[src/rtl/shift_reg_pkg.sv]
// shift_reg_pkg: mode and FSM state encodings shared by the universal shift register.
// Optional feature macro: SHIFT_REG_ASR_EN (mode 110 becomes arithmetic right shift).
package shift_reg_pkg;
  typedef enum logic [2:0] {
    MODE_HOLD = 3'b000,
    MODE_LOAD = 3'b001,
    MODE_SHL  = 3'b010,
    MODE_SHR  = 3'b011,
    MODE_ROL  = 3'b100,
    MODE_ROR  = 3'b101,
    MODE_ASR  = 3'b110,
    MODE_RSVD = 3'b111
  } mode_e;
  typedef enum logic {
    ST_IDLE = 1'b0,
    ST_RUN  = 1'b1
  } state_e;
  // Modes that may run as a multi-step sequence; ASR only when it is built in.
  function automatic logic is_multi(mode_e m);
`ifdef SHIFT_REG_ASR_EN
    return m >= MODE_SHL && m <= MODE_ASR;
`else
    return m >= MODE_SHL && m <= MODE_ROR;
`endif
  endfunction
endpackage

[src/rtl/univ_shift_reg_if.sv]
// univ_shift_reg_if: control/data bundle of the universal shift register.
// master drives sclr/en/start/mode/amt/D/sin_l/sin_r and observes Q/sout_l/sout_r/busy/done;
// slave is the register side.
interface univ_shift_reg_if #(parameter int WIDTH = 8);
  localparam int AMT_W = $clog2(WIDTH + 1);
  logic             sclr;
  logic             en;
  logic             start;
  logic [2:0]       mode;
  logic [AMT_W-1:0] amt;
  logic [WIDTH-1:0] D;
  logic             sin_l;
  logic             sin_r;
  logic [WIDTH-1:0] Q;
  logic             sout_l;
  logic             sout_r;
  logic             busy;
  logic             done;
  modport master (output sclr, en, start, mode, amt, D, sin_l, sin_r,
                  input  Q, sout_l, sout_r, busy, done);
  modport slave  (input  sclr, en, start, mode, amt, D, sin_l, sin_r,
                  output Q, sout_l, sout_r, busy, done);
endinterface

[src/rtl/shift_reg_step.sv]
// shift_reg_step: combinational one-step next value of the register for a given mode.
// Ports: i_q current value, i_mode operation, i_sin_l/i_sin_r serial inputs, i_d load data, o_q next value.
// Macro SHIFT_REG_ASR_EN enables the arithmetic right shift for MODE_ASR.
module shift_reg_step
  import shift_reg_pkg::*;
#(
  parameter int WIDTH = 8
) (
  input  logic [WIDTH-1:0] i_q,
  input  mode_e            i_mode,
  input  logic             i_sin_l,
  input  logic             i_sin_r,
  input  logic [WIDTH-1:0] i_d,
  output logic [WIDTH-1:0] o_q
);
  always_comb begin
    o_q = i_q;
    case (i_mode)
      MODE_LOAD: o_q = i_d;
      MODE_SHL:  o_q = {i_q[WIDTH-2:0], i_sin_r};
      MODE_SHR:  o_q = {i_sin_l, i_q[WIDTH-1:1]};
      MODE_ROL:  o_q = {i_q[WIDTH-2:0], i_q[WIDTH-1]};
      MODE_ROR:  o_q = {i_q[0], i_q[WIDTH-1:1]};
`ifdef SHIFT_REG_ASR_EN
      MODE_ASR:  o_q = {i_q[WIDTH-1], i_q[WIDTH-1:1]};
`endif
      default:   o_q = i_q;
    endcase
  end
endmodule

[src/rtl/univ_shift_reg.sv]
// univ_shift_reg: parametrised universal register with load, clear, shift/rotate and shift-by-N sequencer.
// Ports: clk rising-edge clock, clr_n async active-low reset, bus (slave) carrying
// sclr/en/start/mode/amt/D/sin_l/sin_r in and Q/sout_l/sout_r/busy/done out.
// Macro SHIFT_REG_ASR_EN: mode 110 is arithmetic right shift; otherwise it behaves as HOLD.
module univ_shift_reg
  import shift_reg_pkg::*;
#(
  parameter int WIDTH = 8
) (
  input logic              clk,
  input logic              clr_n,
  univ_shift_reg_if.slave  bus
);
  localparam int AMT_W = $clog2(WIDTH + 1);
  state_e           r_state, w_state;
  mode_e            r_mode, w_mode, w_in_mode, w_step_mode;
  logic [AMT_W-1:0] r_cnt, w_cnt, w_amt;
  logic [WIDTH-1:0] r_q, w_q, w_q_step;
  logic             r_done, w_done;
  assign w_in_mode   = mode_e'(bus.mode);
  // A running sequence keeps stepping with the mode captured at start.
  assign w_step_mode = r_state == ST_RUN ? r_mode : w_in_mode;
  assign w_amt       = bus.amt > AMT_W'(WIDTH) ? AMT_W'(WIDTH) : bus.amt;
  shift_reg_step #(.WIDTH(WIDTH)) u_step (
    .i_q    (r_q),
    .i_mode (w_step_mode),
    .i_sin_l(bus.sin_l),
    .i_sin_r(bus.sin_r),
    .i_d    (bus.D),
    .o_q    (w_q_step)
  );
  always_ff @(posedge clk or negedge clr_n) begin
    if (!clr_n) begin
      r_state <= ST_IDLE;
      r_mode  <= MODE_HOLD;
      r_cnt   <= '0;
      r_q     <= '0;
      r_done  <= 1'b0;
    end else begin
      r_state <= w_state;
      r_mode  <= w_mode;
      r_cnt   <= w_cnt;
      r_q     <= w_q;
      r_done  <= w_done;
    end
  end
  always_comb begin
    w_state = r_state;
    w_mode  = r_mode;
    w_cnt   = r_cnt;
    w_q     = r_q;
    w_done  = 1'b0;
    if (bus.sclr) begin
      w_q     = '0;
      w_state = ST_IDLE;
      w_cnt   = '0;
    end else if (r_state == ST_RUN) begin
      w_q   = w_q_step;
      w_cnt = r_cnt - AMT_W'(1);
      if (r_cnt == AMT_W'(1)) begin
        w_state = ST_IDLE;
        w_done  = 1'b1;
      end
    end else if (bus.start) begin
      if (is_multi(w_in_mode) && w_amt != '0) begin
        w_state = ST_RUN;
        w_mode  = w_in_mode;
        w_cnt   = w_amt;
      end else begin
        // Zero-step start: only LOAD changes Q, everything else holds.
        w_q    = w_in_mode == MODE_LOAD ? bus.D : r_q;
        w_done = 1'b1;
      end
    end else if (bus.en) begin
      w_q = w_q_step;
    end
  end
  assign bus.Q      = r_q;
  assign bus.sout_l = r_q[WIDTH-1];
  assign bus.sout_r = r_q[0];
  assign bus.busy   = r_state == ST_RUN;
  assign bus.done   = r_done;
endmodule

[src/flat_wrapper.sv]
// flat-port wrapper written by rule: the top's interface ports become plain ports
module univ_shift_reg_flat import shift_reg_pkg::*;
#(
  parameter int WIDTH = 8
)
  (clk, clr_n, bus_sclr, bus_en, bus_start, bus_mode, bus_amt, bus_D, bus_sin_l, bus_sin_r, bus_Q, bus_sout_l, bus_sout_r, bus_busy, bus_done);
  univ_shift_reg_if #(.WIDTH(WIDTH)) bus_i ();
  input logic clk;
  input logic clr_n;
  input wire logic [$bits(bus_i.sclr)-1:0] bus_sclr;
  input wire logic [$bits(bus_i.en)-1:0] bus_en;
  input wire logic [$bits(bus_i.start)-1:0] bus_start;
  input wire logic [$bits(bus_i.mode)-1:0] bus_mode;
  input wire logic [$bits(bus_i.amt)-1:0] bus_amt;
  input wire logic [$bits(bus_i.D)-1:0] bus_D;
  input wire logic [$bits(bus_i.sin_l)-1:0] bus_sin_l;
  input wire logic [$bits(bus_i.sin_r)-1:0] bus_sin_r;
  output wire logic [$bits(bus_i.Q)-1:0] bus_Q;
  output wire logic [$bits(bus_i.sout_l)-1:0] bus_sout_l;
  output wire logic [$bits(bus_i.sout_r)-1:0] bus_sout_r;
  output wire logic [$bits(bus_i.busy)-1:0] bus_busy;
  output wire logic [$bits(bus_i.done)-1:0] bus_done;
  assign bus_i.sclr = bus_sclr;
  assign bus_i.en = bus_en;
  assign bus_i.start = bus_start;
  assign bus_i.mode = bus_mode;
  assign bus_i.amt = bus_amt;
  assign bus_i.D = bus_D;
  assign bus_i.sin_l = bus_sin_l;
  assign bus_i.sin_r = bus_sin_r;
  assign bus_Q = bus_i.Q;
  assign bus_sout_l = bus_i.sout_l;
  assign bus_sout_r = bus_i.sout_r;
  assign bus_busy = bus_i.busy;
  assign bus_done = bus_i.done;
  univ_shift_reg #(.WIDTH(WIDTH)) u_core (.clk(clk), .clr_n(clr_n), .bus(bus_i));
endmodule
[config.mk]
export PLATFORM = ihp-sg13g2
export DESIGN_NAME = univ_shift_reg_flat
export DESIGN_NICKNAME = d
export VERILOG_FILES = /design/src/rtl/shift_reg_pkg.sv /design/src/rtl/univ_shift_reg_if.sv /design/src/rtl/shift_reg_step.sv /design/src/rtl/univ_shift_reg.sv /design/src/flat_wrapper.sv
export SDC_FILE = /design/constraint.sdc
export NUM_CORES = 1
export LEC_CHECK = 0
export BUFFER_PORTS_ARGS = -buffer_cell sg13g2_buf_2
export CAP_MARGIN = 10
export CORE_AREA = 20 20 84 87
export CTS_CLUSTER_DIAMETER = 80
export CTS_CLUSTER_SIZE = 6
export DETAILED_ROUTE_END_ITERATION = 10
export DIE_AREA = 0 0 104 107
export MAX_ROUTING_LAYER = Metal4
export PLACE_DENSITY_LB_ADDON = 0.15
export SYNTH_ARGS = -nofsm -noshare
export SYNTH_HDL_FRONTEND = slang
export SYNTH_SLANG_ARGS = --single-unit
[constraint.sdc]
create_clock -name clk -period 1.2 [get_ports clk]
set_input_delay 0.12 -clock clk [delete_from_list [all_inputs] [get_ports clk]]
set_output_delay 0.12 -clock clk [all_outputs]
set_load 0.02 [all_outputs]
### Yosys cells after proc, flatten, opt, wreduce, memory -nomap -nowiden

Index checks and enable logic that the tools add are counted.

| word-level totals | value |
|---|---|
| bits in registers | 17 |
| input bits | 22 |
| output and inout bits | 12 |
| logic and storage cells | 52 |

| cells by class | value |
|---|---|
| $add $sub $neg | 1 |
| order comparisons | 3 |
| equal/unequal tests | 9 |
| muxes and demuxes | 23 |
| bitwise gates (word level) | 2 |
| reduce and logical (&&, ||, !) cells | 9 |

Operators with widths:

| kind | count |
|---|---|
| 8-bit 2-to-1 mux | 6 |
| 8-bit one-hot mux with 5 select lines | 1 |
| 4-bit 2-to-1 mux | 5 |
| 1-bit 2-to-1 mux | 10 |
| 4-bit nonzero test | 2 |
| 3-bit by 1-bit == test with 1-bit output, second input constant | 2 |
| 3-bit by 2-bit == test with 1-bit output, second input constant | 2 |
| 3-bit == test, second input constant | 2 |
| 3-bit nonzero test | 2 |
| 4-bit by 1-bit == test with 1-bit output, second input constant | 1 |
| 4-bit greater-than comparator, second input constant | 1 |
| 4-bit by 2-bit != test with 1-bit output, second input constant | 1 |
| 4-bit by 3-bit != test with 1-bit output, second input constant | 1 |
| 4-bit AND reduction | 1 |
| 4-bit by 1-bit subtractor with 4-bit output, second input constant | 1 |
| 3-bit by 2-bit >= comparator with 1-bit output, second input constant | 1 |
| 3-bit <= comparator, second input constant | 1 |
| 3-bit 2-to-1 mux | 1 |
| 3-bit AND reduction | 1 |
| 1-bit logical AND | 2 |
| 1-bit inverter | 2 |
| 2-bit AND reduction | 1 |

### Depth between registers and ports, before layout

Gate-level depths: netlist of the first run.

| depth | value |
|---|---|
| depth in word-level cells | 8 |
| depth in mapped cells | 8 |

### Hierarchy

From an unflattened synthesis of the first run, not the netlist that was laid out.

| second synthesis, totals | value |
|---|---|
| cell total of the unflattened synthesis | 192 |
| area, all modules | 2803.1 um2 |

Modules (own cells, without submodules):

| module | instances | cells an instance | area each (um2) |
|---|---|---|---|
| univ_shift_reg | 1 | 112 | 1816.1 |
| shift_reg_step | 1 | 80 | 987.0 |

### Least setup slack after synthesis of the first run

Ideal clock, no wire load.

| path | value |
|---|---|
| path type | flip-flop to flip-flop |
| start | reg u_core.r_state, in the netlist u_core.bus.busy |
| end | reg u_core.r_q[7], in the netlist u_core.bus.Q[7] |
| arrival | 1.049 ns |
| required time | 1.070 ns |
| setup slack | 0.021 ns |
| stages on the path, launching flop included | 7 |
| buffers on the path | 1 |
| clock period less this slack | 1.179 ns |
| cells stage by stage | dfrbpq_1 > buf_8 > mux2_2 > xor2_1 > a22oi_1 > mux2_1 > o21ai_1 |

| on the way | value |
|---|---|
| word-level cells in the longest chain between the ends | 7 |
| elaborated cells on any way between the ends | 15 |
| those cells by class | eq/ne (7); mux (6); reduce/logical (2) |

RTL lines:

| element | line | text |
|---|---|---|
| from (decl) | univ_shift_reg.sv:15 | `state_e r_state, w_state;` |
| from (signal assigned) | univ_shift_reg.sv:40 | `r_state <= w_state;` |
| 3-bit 2-to-1 mux | univ_shift_reg.sv:22 | `assign w_step_mode = r_state == ST_RUN ? r_mode : w_in_mode;` |
| 3-bit == test, or another cell as far along | shift_reg_step.sv:18 | `case (i_mode)` |
| 8-bit one-hot mux with 5 select lines | shift_reg_step.sv:18 |  |
| 8-bit 2-to-1 mux | univ_shift_reg.sv:74 | `end else if (bus.en) begin` |
| 8-bit 2-to-1 mux | univ_shift_reg.sv:64 | `end else if (bus.start) begin` |
| 8-bit 2-to-1 mux | univ_shift_reg.sv:57 | `end else if (r_state == ST_RUN) begin` |
| 8-bit 2-to-1 mux | univ_shift_reg.sv:53 | `if (bus.sclr) begin` |
| to (signal assigned) | univ_shift_reg.sv:43 | `r_q <= w_q;` |
| to (decl) | univ_shift_reg.sv:18 | `logic [WIDTH-1:0] r_q, w_q, w_q_step;` |

Parallel ways exist; a longest one is shown, timed or not. The select of a mux whose other input is x is not followed.
A chain may end at the register's enable or synchronous reset.

### Worst setup path after layout of the first run

| path | value |
|---|---|
| start | reg u_core.r_state, in the netlist u_core.bus.busy |
| end | reg u_core.r_q[4], in the netlist u_core.bus.Q[4] |

The elaborated chain is that of the path after synthesis.

==> reports/metrics.cfg, run 1 <==
[routing]
drt-metal2-wl_um = 2430
antenna_left = 0
drc = 0
first_pass_iters = 4
wire_per_inst_um = 25.3
route.vias.total = 1124
drt-initial-drc-count = 87
wl_metal4_um = 239
wl_metal3_um = 1810
drt_wl_total_um = 4480
via_per_inst = 6.35

[layout]
antenna_cells = 0
seqCellArea_sq_um = 833
multiInputGateArea_sq_um = 1120
nets = 198
finish.utilization_pct = 59.9
drive_above_1_share_pct = 26.6
fillCellCount = 240
syn_to_final_growth_pct = 18.4

[placed_design]
post-dp-hpwl_um = 3610
portBuffers = 33
place_congestion = 0.638
post-place-ws_ps = 62.7

[flow_run]
drv_cap = 0

[floorplanning]
rows = 17
nWellTaps = 0
io_pins = 34
fp.dieArea_sq_um = 11100
core_area_sq_um = 4100
die_w_um = 104
die_h_um = 107
initial_core_util_pct = 50.6

[timing]
finalCriticalPeriod_ps = 1110
slew_viol_final = 0
hold_viol = 0
setup_ws_ps = 86.7
grt_setup_unrepaired = no
period_share_pct = 92.8
max_clock_freq_mhz = 898
totalNegativeSetupSlack_ps = 0
setup_violations = 0
fanout_violations = 0
max_slew_margin_pct = 88.8
skew_ps = 6.61
tightest_slew_ps = 281

[synthesis]
ys_ff_latch = 17
syn_nets = 154
avgSynthCellArea_sq_um = 15.7
synth_ff_type = dfrbpq_1
ys_warn_count = 1
netlist.area_leader.share_pct = 40.1
synth_cell_types = 27
yosysSeqAreaShare_pct = 40.1
yosysTopAreaCell = dfrbpq_1
synth_area_leaders = dfrbpq_1 40%, mux2_1 12%, a22oi_1 8.9%
syn_inst = 132
synth.cell_area_sq_um = 2080

[clock_tree]
htreeDepth = 2
path_clk_slew_ps = 60
clockBufferDepth = 2
cts_sinks = 17
hold_buffers = 0
clk-insertion-delay-late_ps = 200
cts-root-buf = buf_2
cts_tree = done
numCtsBuffers = 5

[worst_setup_path]
r2r_cells = 5
critPathKind = reg2reg
reg2reg_to = u_core.bus.Q[4]
ff2ff_setup_slack_ps = 90
cp_slowest_stage_delay_ps = 260
path_max_fanout = 6
timing.rr.start = u_core.bus.busy
required_ps = 1270
critPathCaptureType = register
crit_chain = mux2_2 > xor2_1 > buf_2 > a22oi_1 > o21ai_1
startpoint_type = register
worstPathArrival_ps = 1180
critPathSlowestCell = dfrbpq_1

[power_and_ir_drop]
seqPwrFrac_pct = 62.7
power_frac_clock_pct = 16.4
p_sw_share_pct = 23.3
vdd_drop_max_uv = 4690
p_comb_share_pct = 20.9
p_leak_nw = 112
finalPower_mw = 1.40
internal_power_mw = 1.07
p_sw_uw = 327
powerDensity_nw_per_um2 = 570

[run_status]
outcome = complete, no violations

[grt]
antenna_found_initial = 0
grt-ovfl-total = 0
grt_pass1_vias = 1101
grt_pass1_wl_um = 7120
grtUsageTotal_pct = 8.39
grt_start_max_net_pins = 9

[worst_hold_path]
holdCritPathClass = in2async

-- cell type report --
class / count / share of cell area (%)
clock buffers: 5 / 1.85
clock inverters: 3 / 0.664
inverters: 7 / 1.55
multi-input cells: 99 / 45.8
flip-flops and latches: 17 / 33.9
repair buffers: 46 / 16.3
-- Yosys cell counts, types with 2 or more instances --
cell type / number
a22oi_1: 17
a21oi_1: 6
o21ai_1: 13
inv_1: 7
dfrbpq_1: 17
nor4_1: 3
and2_1: 4
nor3_1: 4
buf_1: 5
nand4_1: 2
nand2_1: 4
nor2b_1: 9
or3_1: 2
mux2_2: 2
nor2_1: 7
or2_1: 3
xnor2_1: 3
buf_2: 2
mux2_1: 14
-- kinds of logic (layout without fill, tap and decap cells) --
family / after synthesis / count (layout) / synth area share, %
AND/OR/NAND/NOR: 41 / 41 / 18.1
AO/OA/AOI/OAI: 38 / 38 / 18.5
flip-flops: 17 / 17 / 40.1
multiplexers: 16 / 16 / 14.2
buffers and inverters: 16 / 61 / 6.30
XOR/XNOR: 4 / 4 / 2.80
-- critical path: cells and delay by family (launching register included) --
family                 cells  cell delay [ps]
flip-flops                 1              260
multiplexers               1              240
AO/OA/AOI/OAI              2              180
XOR/XNOR                   1              150
buffers and inverters      1              150
-- metal layers --
layer | global-route usage, % | vias up | part of all wire [%]
Metal1 | - | 577 | -
Metal2 | 17.0 | 502 | 54
Metal3 | 8.23 | 45 | 40
Metal4 | 0 | 0 | 5.3
Metal5 | - | - | 0
-- per-stage QoR --
step | instance area, sq um | cells | hold slack (ps)
global placement | 2360 | 167 | 290
detailed placement | 2360 | 167 | 297
global route | 2460 | 177 | 77.6
CTS | 2420 | 175 | 96.4
floorplan | 2080 | 132 | 217
finish | 2460 | 177 | 98.6
-- how the worst max path moves through the flow --
stage                                from         endpoint  slack [ps]  cells past startpoint
after floorplan           u_core.bus.busy  u_core.bus.Q[7]          20                      6
after global placement    u_core.bus.busy  u_core.bus.Q[7]         100                      6
after detailed placement  u_core.bus.busy  u_core.bus.Q[7]          60                      6
after CTS                 u_core.bus.busy  u_core.bus.Q[7]          40                      6
after global routing      u_core.bus.busy  u_core.bus.Q[4]           7                      7
final                     u_core.bus.busy  u_core.bus.Q[4]          90                      5
-- placed cells by master (no fill, tap or decap), types with 2 or more instances in the layout --
| master | instances |
|---|---|
| nand2_1 | 4 |
| buf_1 | 9 |
| xnor2_1 | 3 |
| inv_1 | 10 |
| nor2b_1 | 9 |
| a21oi_1 | 6 |
| nor3_1 | 4 |
| or2_1 | 2 |
| o21ai_1 | 13 |
| mux2_2 | 2 |
| mux2_1 | 14 |
| nor4_1 | 2 |
| nor2_1 | 7 |
| and2_1 | 4 |
| buf_2 | 42 |
| or3_1 | 2 |
| a22oi_1 | 17 |
| nand4_1 | 2 |
| dfrbpq_1 | 17 |
-- power groups by stage --
stage	clock network, mW	logic [mW]	registers, mW
final	0.230	0.292	0.879
after CTS	0.234	0.287	0.877
after detailed placement	0	0.284	0.891
after global routing	0.259	0.321	0.885
after global placement	0	0.278	0.888
after floorplan	0	0.201	0.886
-- sequential cells by signal, summed over array words and instances, names as in the netlist --
signal	count
u_core.bus.Q	8
u_core.bus.busy	1
u_core.bus.done	1
u_core.r_cnt	4
u_core.r_mode	3
-- timing repair --
| action | 4_1_cts | 5_1_grt |
|---|---|---|
| resized for setup | 0 | 5 |
| setup endpoints to repair | 0 | 9 |
| setup buffers | 0 | 2 |
(Power assumes the default switching activity.)
==> run 2: changes to the inputs <==
Settings changed: ABC_CLOCK_PERIOD_IN_PS set to 1200, BUFFER_PORTS_ARGS -buffer_cell sg13g2_buf_2 to -buffer_cell sg13g2_buf_4.
==> run 2 against run 1 <==
Wire length rose by 1.4%. Final cell count fell by 0.56%. Largest cell class unchanged. Core utilization up 4.1 points. Die area unchanged. Fmax shrank 3.2%. Non-clock buffer count decreased by 1. Flip-flop and latch count is the same. Setup slack got worse by 36 ps. Critical path depth unchanged. Sequential share of layout area is 2.2 points lower. Global-route usage about the same. Largest power group unchanged.
==> reports/metrics.cfg, run 2 (synthesis results as in run 1) <==
[grt]
grt_pass1_wl_um = 7110
antenna_found_initial = 0
grtUsageTotal_pct = 8.37
grt-ovfl-total = 0
grt_start_max_net_pins = 9
grt_pass1_vias = 1123

[run_status]
outcome = complete, no violations

[clock_tree]
hold_buffers = 0
path_clk_slew_ps = 60
clockBufferDepth = 2
cts_sinks = 17
numCtsBuffers = 5
clk-insertion-delay-late_ps = 190
cts-root-buf = buf_2
htreeDepth = 2
cts_tree = done

[placed_design]
portBuffers = 33
post-dp-hpwl_um = 3670
post-place-ws_ps = 77.6
place_congestion = 0.628
place_area_sq_um = 2540

[floorplanning]
die_w_um = 104
core_area_sq_um = 4100
nWellTaps = 0
rows = 17
initial_core_util_pct = 50.6
die_h_um = 107
fp.dieArea_sq_um = 11100
io_pins = 34

[timing]
max_clock_freq_mhz = 870
period_share_pct = 95.8
setup_violations = 0
setup_ws_ps = 50.3
tightest_slew_ps = 278
skew_ps = 11.4
fanout_violations = 0
hold_viol = 0
slew_viol_final = 0
max_slew_margin_pct = 88.9
finalCriticalPeriod_ps = 1150
totalNegativeSetupSlack_ps = 0

[worst_setup_path]
timing.rr.start = u_core.bus.busy
path_max_fanout = 7
worstPathArrival_ps = 1200
required_ps = 1250
critPathCaptureType = register
startpoint_type = register
startpoint = u_core.bus.busy
critPathKind = reg2reg

[routing]
antenna_left = 0
drt-initial-drc-count = 63
via_per_inst = 6.22
route.vias.total = 1094
drt_wl_total_um = 4550
first_pass_iters = 4
wire_per_inst_um = 25.8
drc = 0

[power_and_ir_drop]
p_leak_nw = 108
finalPower_mw = 1.42
vdd_drop_max_uv = 5250
powerDensity_nw_per_um2 = 542

[layout]
postLayoutCellArea_sq_um = 2630
largest_reg_flops = 8
multiInputGateArea_sq_um = 1120
syn_to_final_growth_pct = 26.6
drive_above_1_share_pct = 25.6
antenna_cells = 0
nets = 197
layout_common_cells = 33 x buf_4, 17 x a22oi_1, 17 x dfrbpq_1, 14 x mux2_1, 13 x o21ai_1
fillCellCount = 218
seqCellArea_sq_um = 833
final_common_cell = buf_4

[worst_hold_path]
holdCritPathClass = in2async

[flow_run]
drv_cap = 0

-- run 2: what timing repair did --
| action | CTS | global route |
|---|---|---|
| gates resized for setup | 0 | 3 |
| setup buffers | 0 | 1 |
| setup endpoints to repair | 0 | 10 |
-- run 2: metal layers --
metal | wire [um] | vias to the layer above | GRT usage, %
Metal1 | - | 576 | -
Metal2 | 2650 | 490 | 17.3
Metal5 | 0 | - | -
Metal3 | 1790 | 28 | 8.00
Metal4 | 111 | 0 | 0
-- run 2: where the power goes --
| part | internal (mW) | switching, mW |
|---|---|---|
| sequential | 0.839 | 0.0396 |
| clock | 0.0904 | 0.137 |
| combinational | 0.167 | 0.152 |
-- run 2: cell type report --
cell class                      instances  area share, %
Sequential cell                        17           31.7
Clock buffer                            5           1.73
Clock inverter                          3          0.622
Inverter                                7           1.45
Multi-Input combinational cell         99           42.8
Timing Repair Buffer                   45           21.7
-- run 2: metrics by stage --
stage	utilization, %	cells	hold slack (ps)
2_1_floorplan	-	132	217
3_3_place_gp	62.0	167	309
3_5_place_dp	62.0	167	310
4_1_cts	63.5	175	112
5_1_grt	64.0	176	94.3
6_report	64.0	176	120
-- run 2: final timing paths --
kind	slack, ps	endpoint	cells after the start
max in group asynchronous	780	u_core.bus.Q[3]	2
hold / removal	120	u_core.r_cnt[2]	1
setup reg to reg	50	u_core.bus.Q[5]	5
hold reg to reg	350	u_core.r_mode[0]	1
setup / recovery	50	u_core.bus.Q[5]	5
min in group clk	120	u_core.bus.Q[6]	3
-- run 2: worst max-delay path: stages, from the launching register on --
cell and delay (ps):
dfrbpq_1 260, mux2_2 240, nor3_1 110, or2_1 180, a22oi_1 110, o21ai_1 110
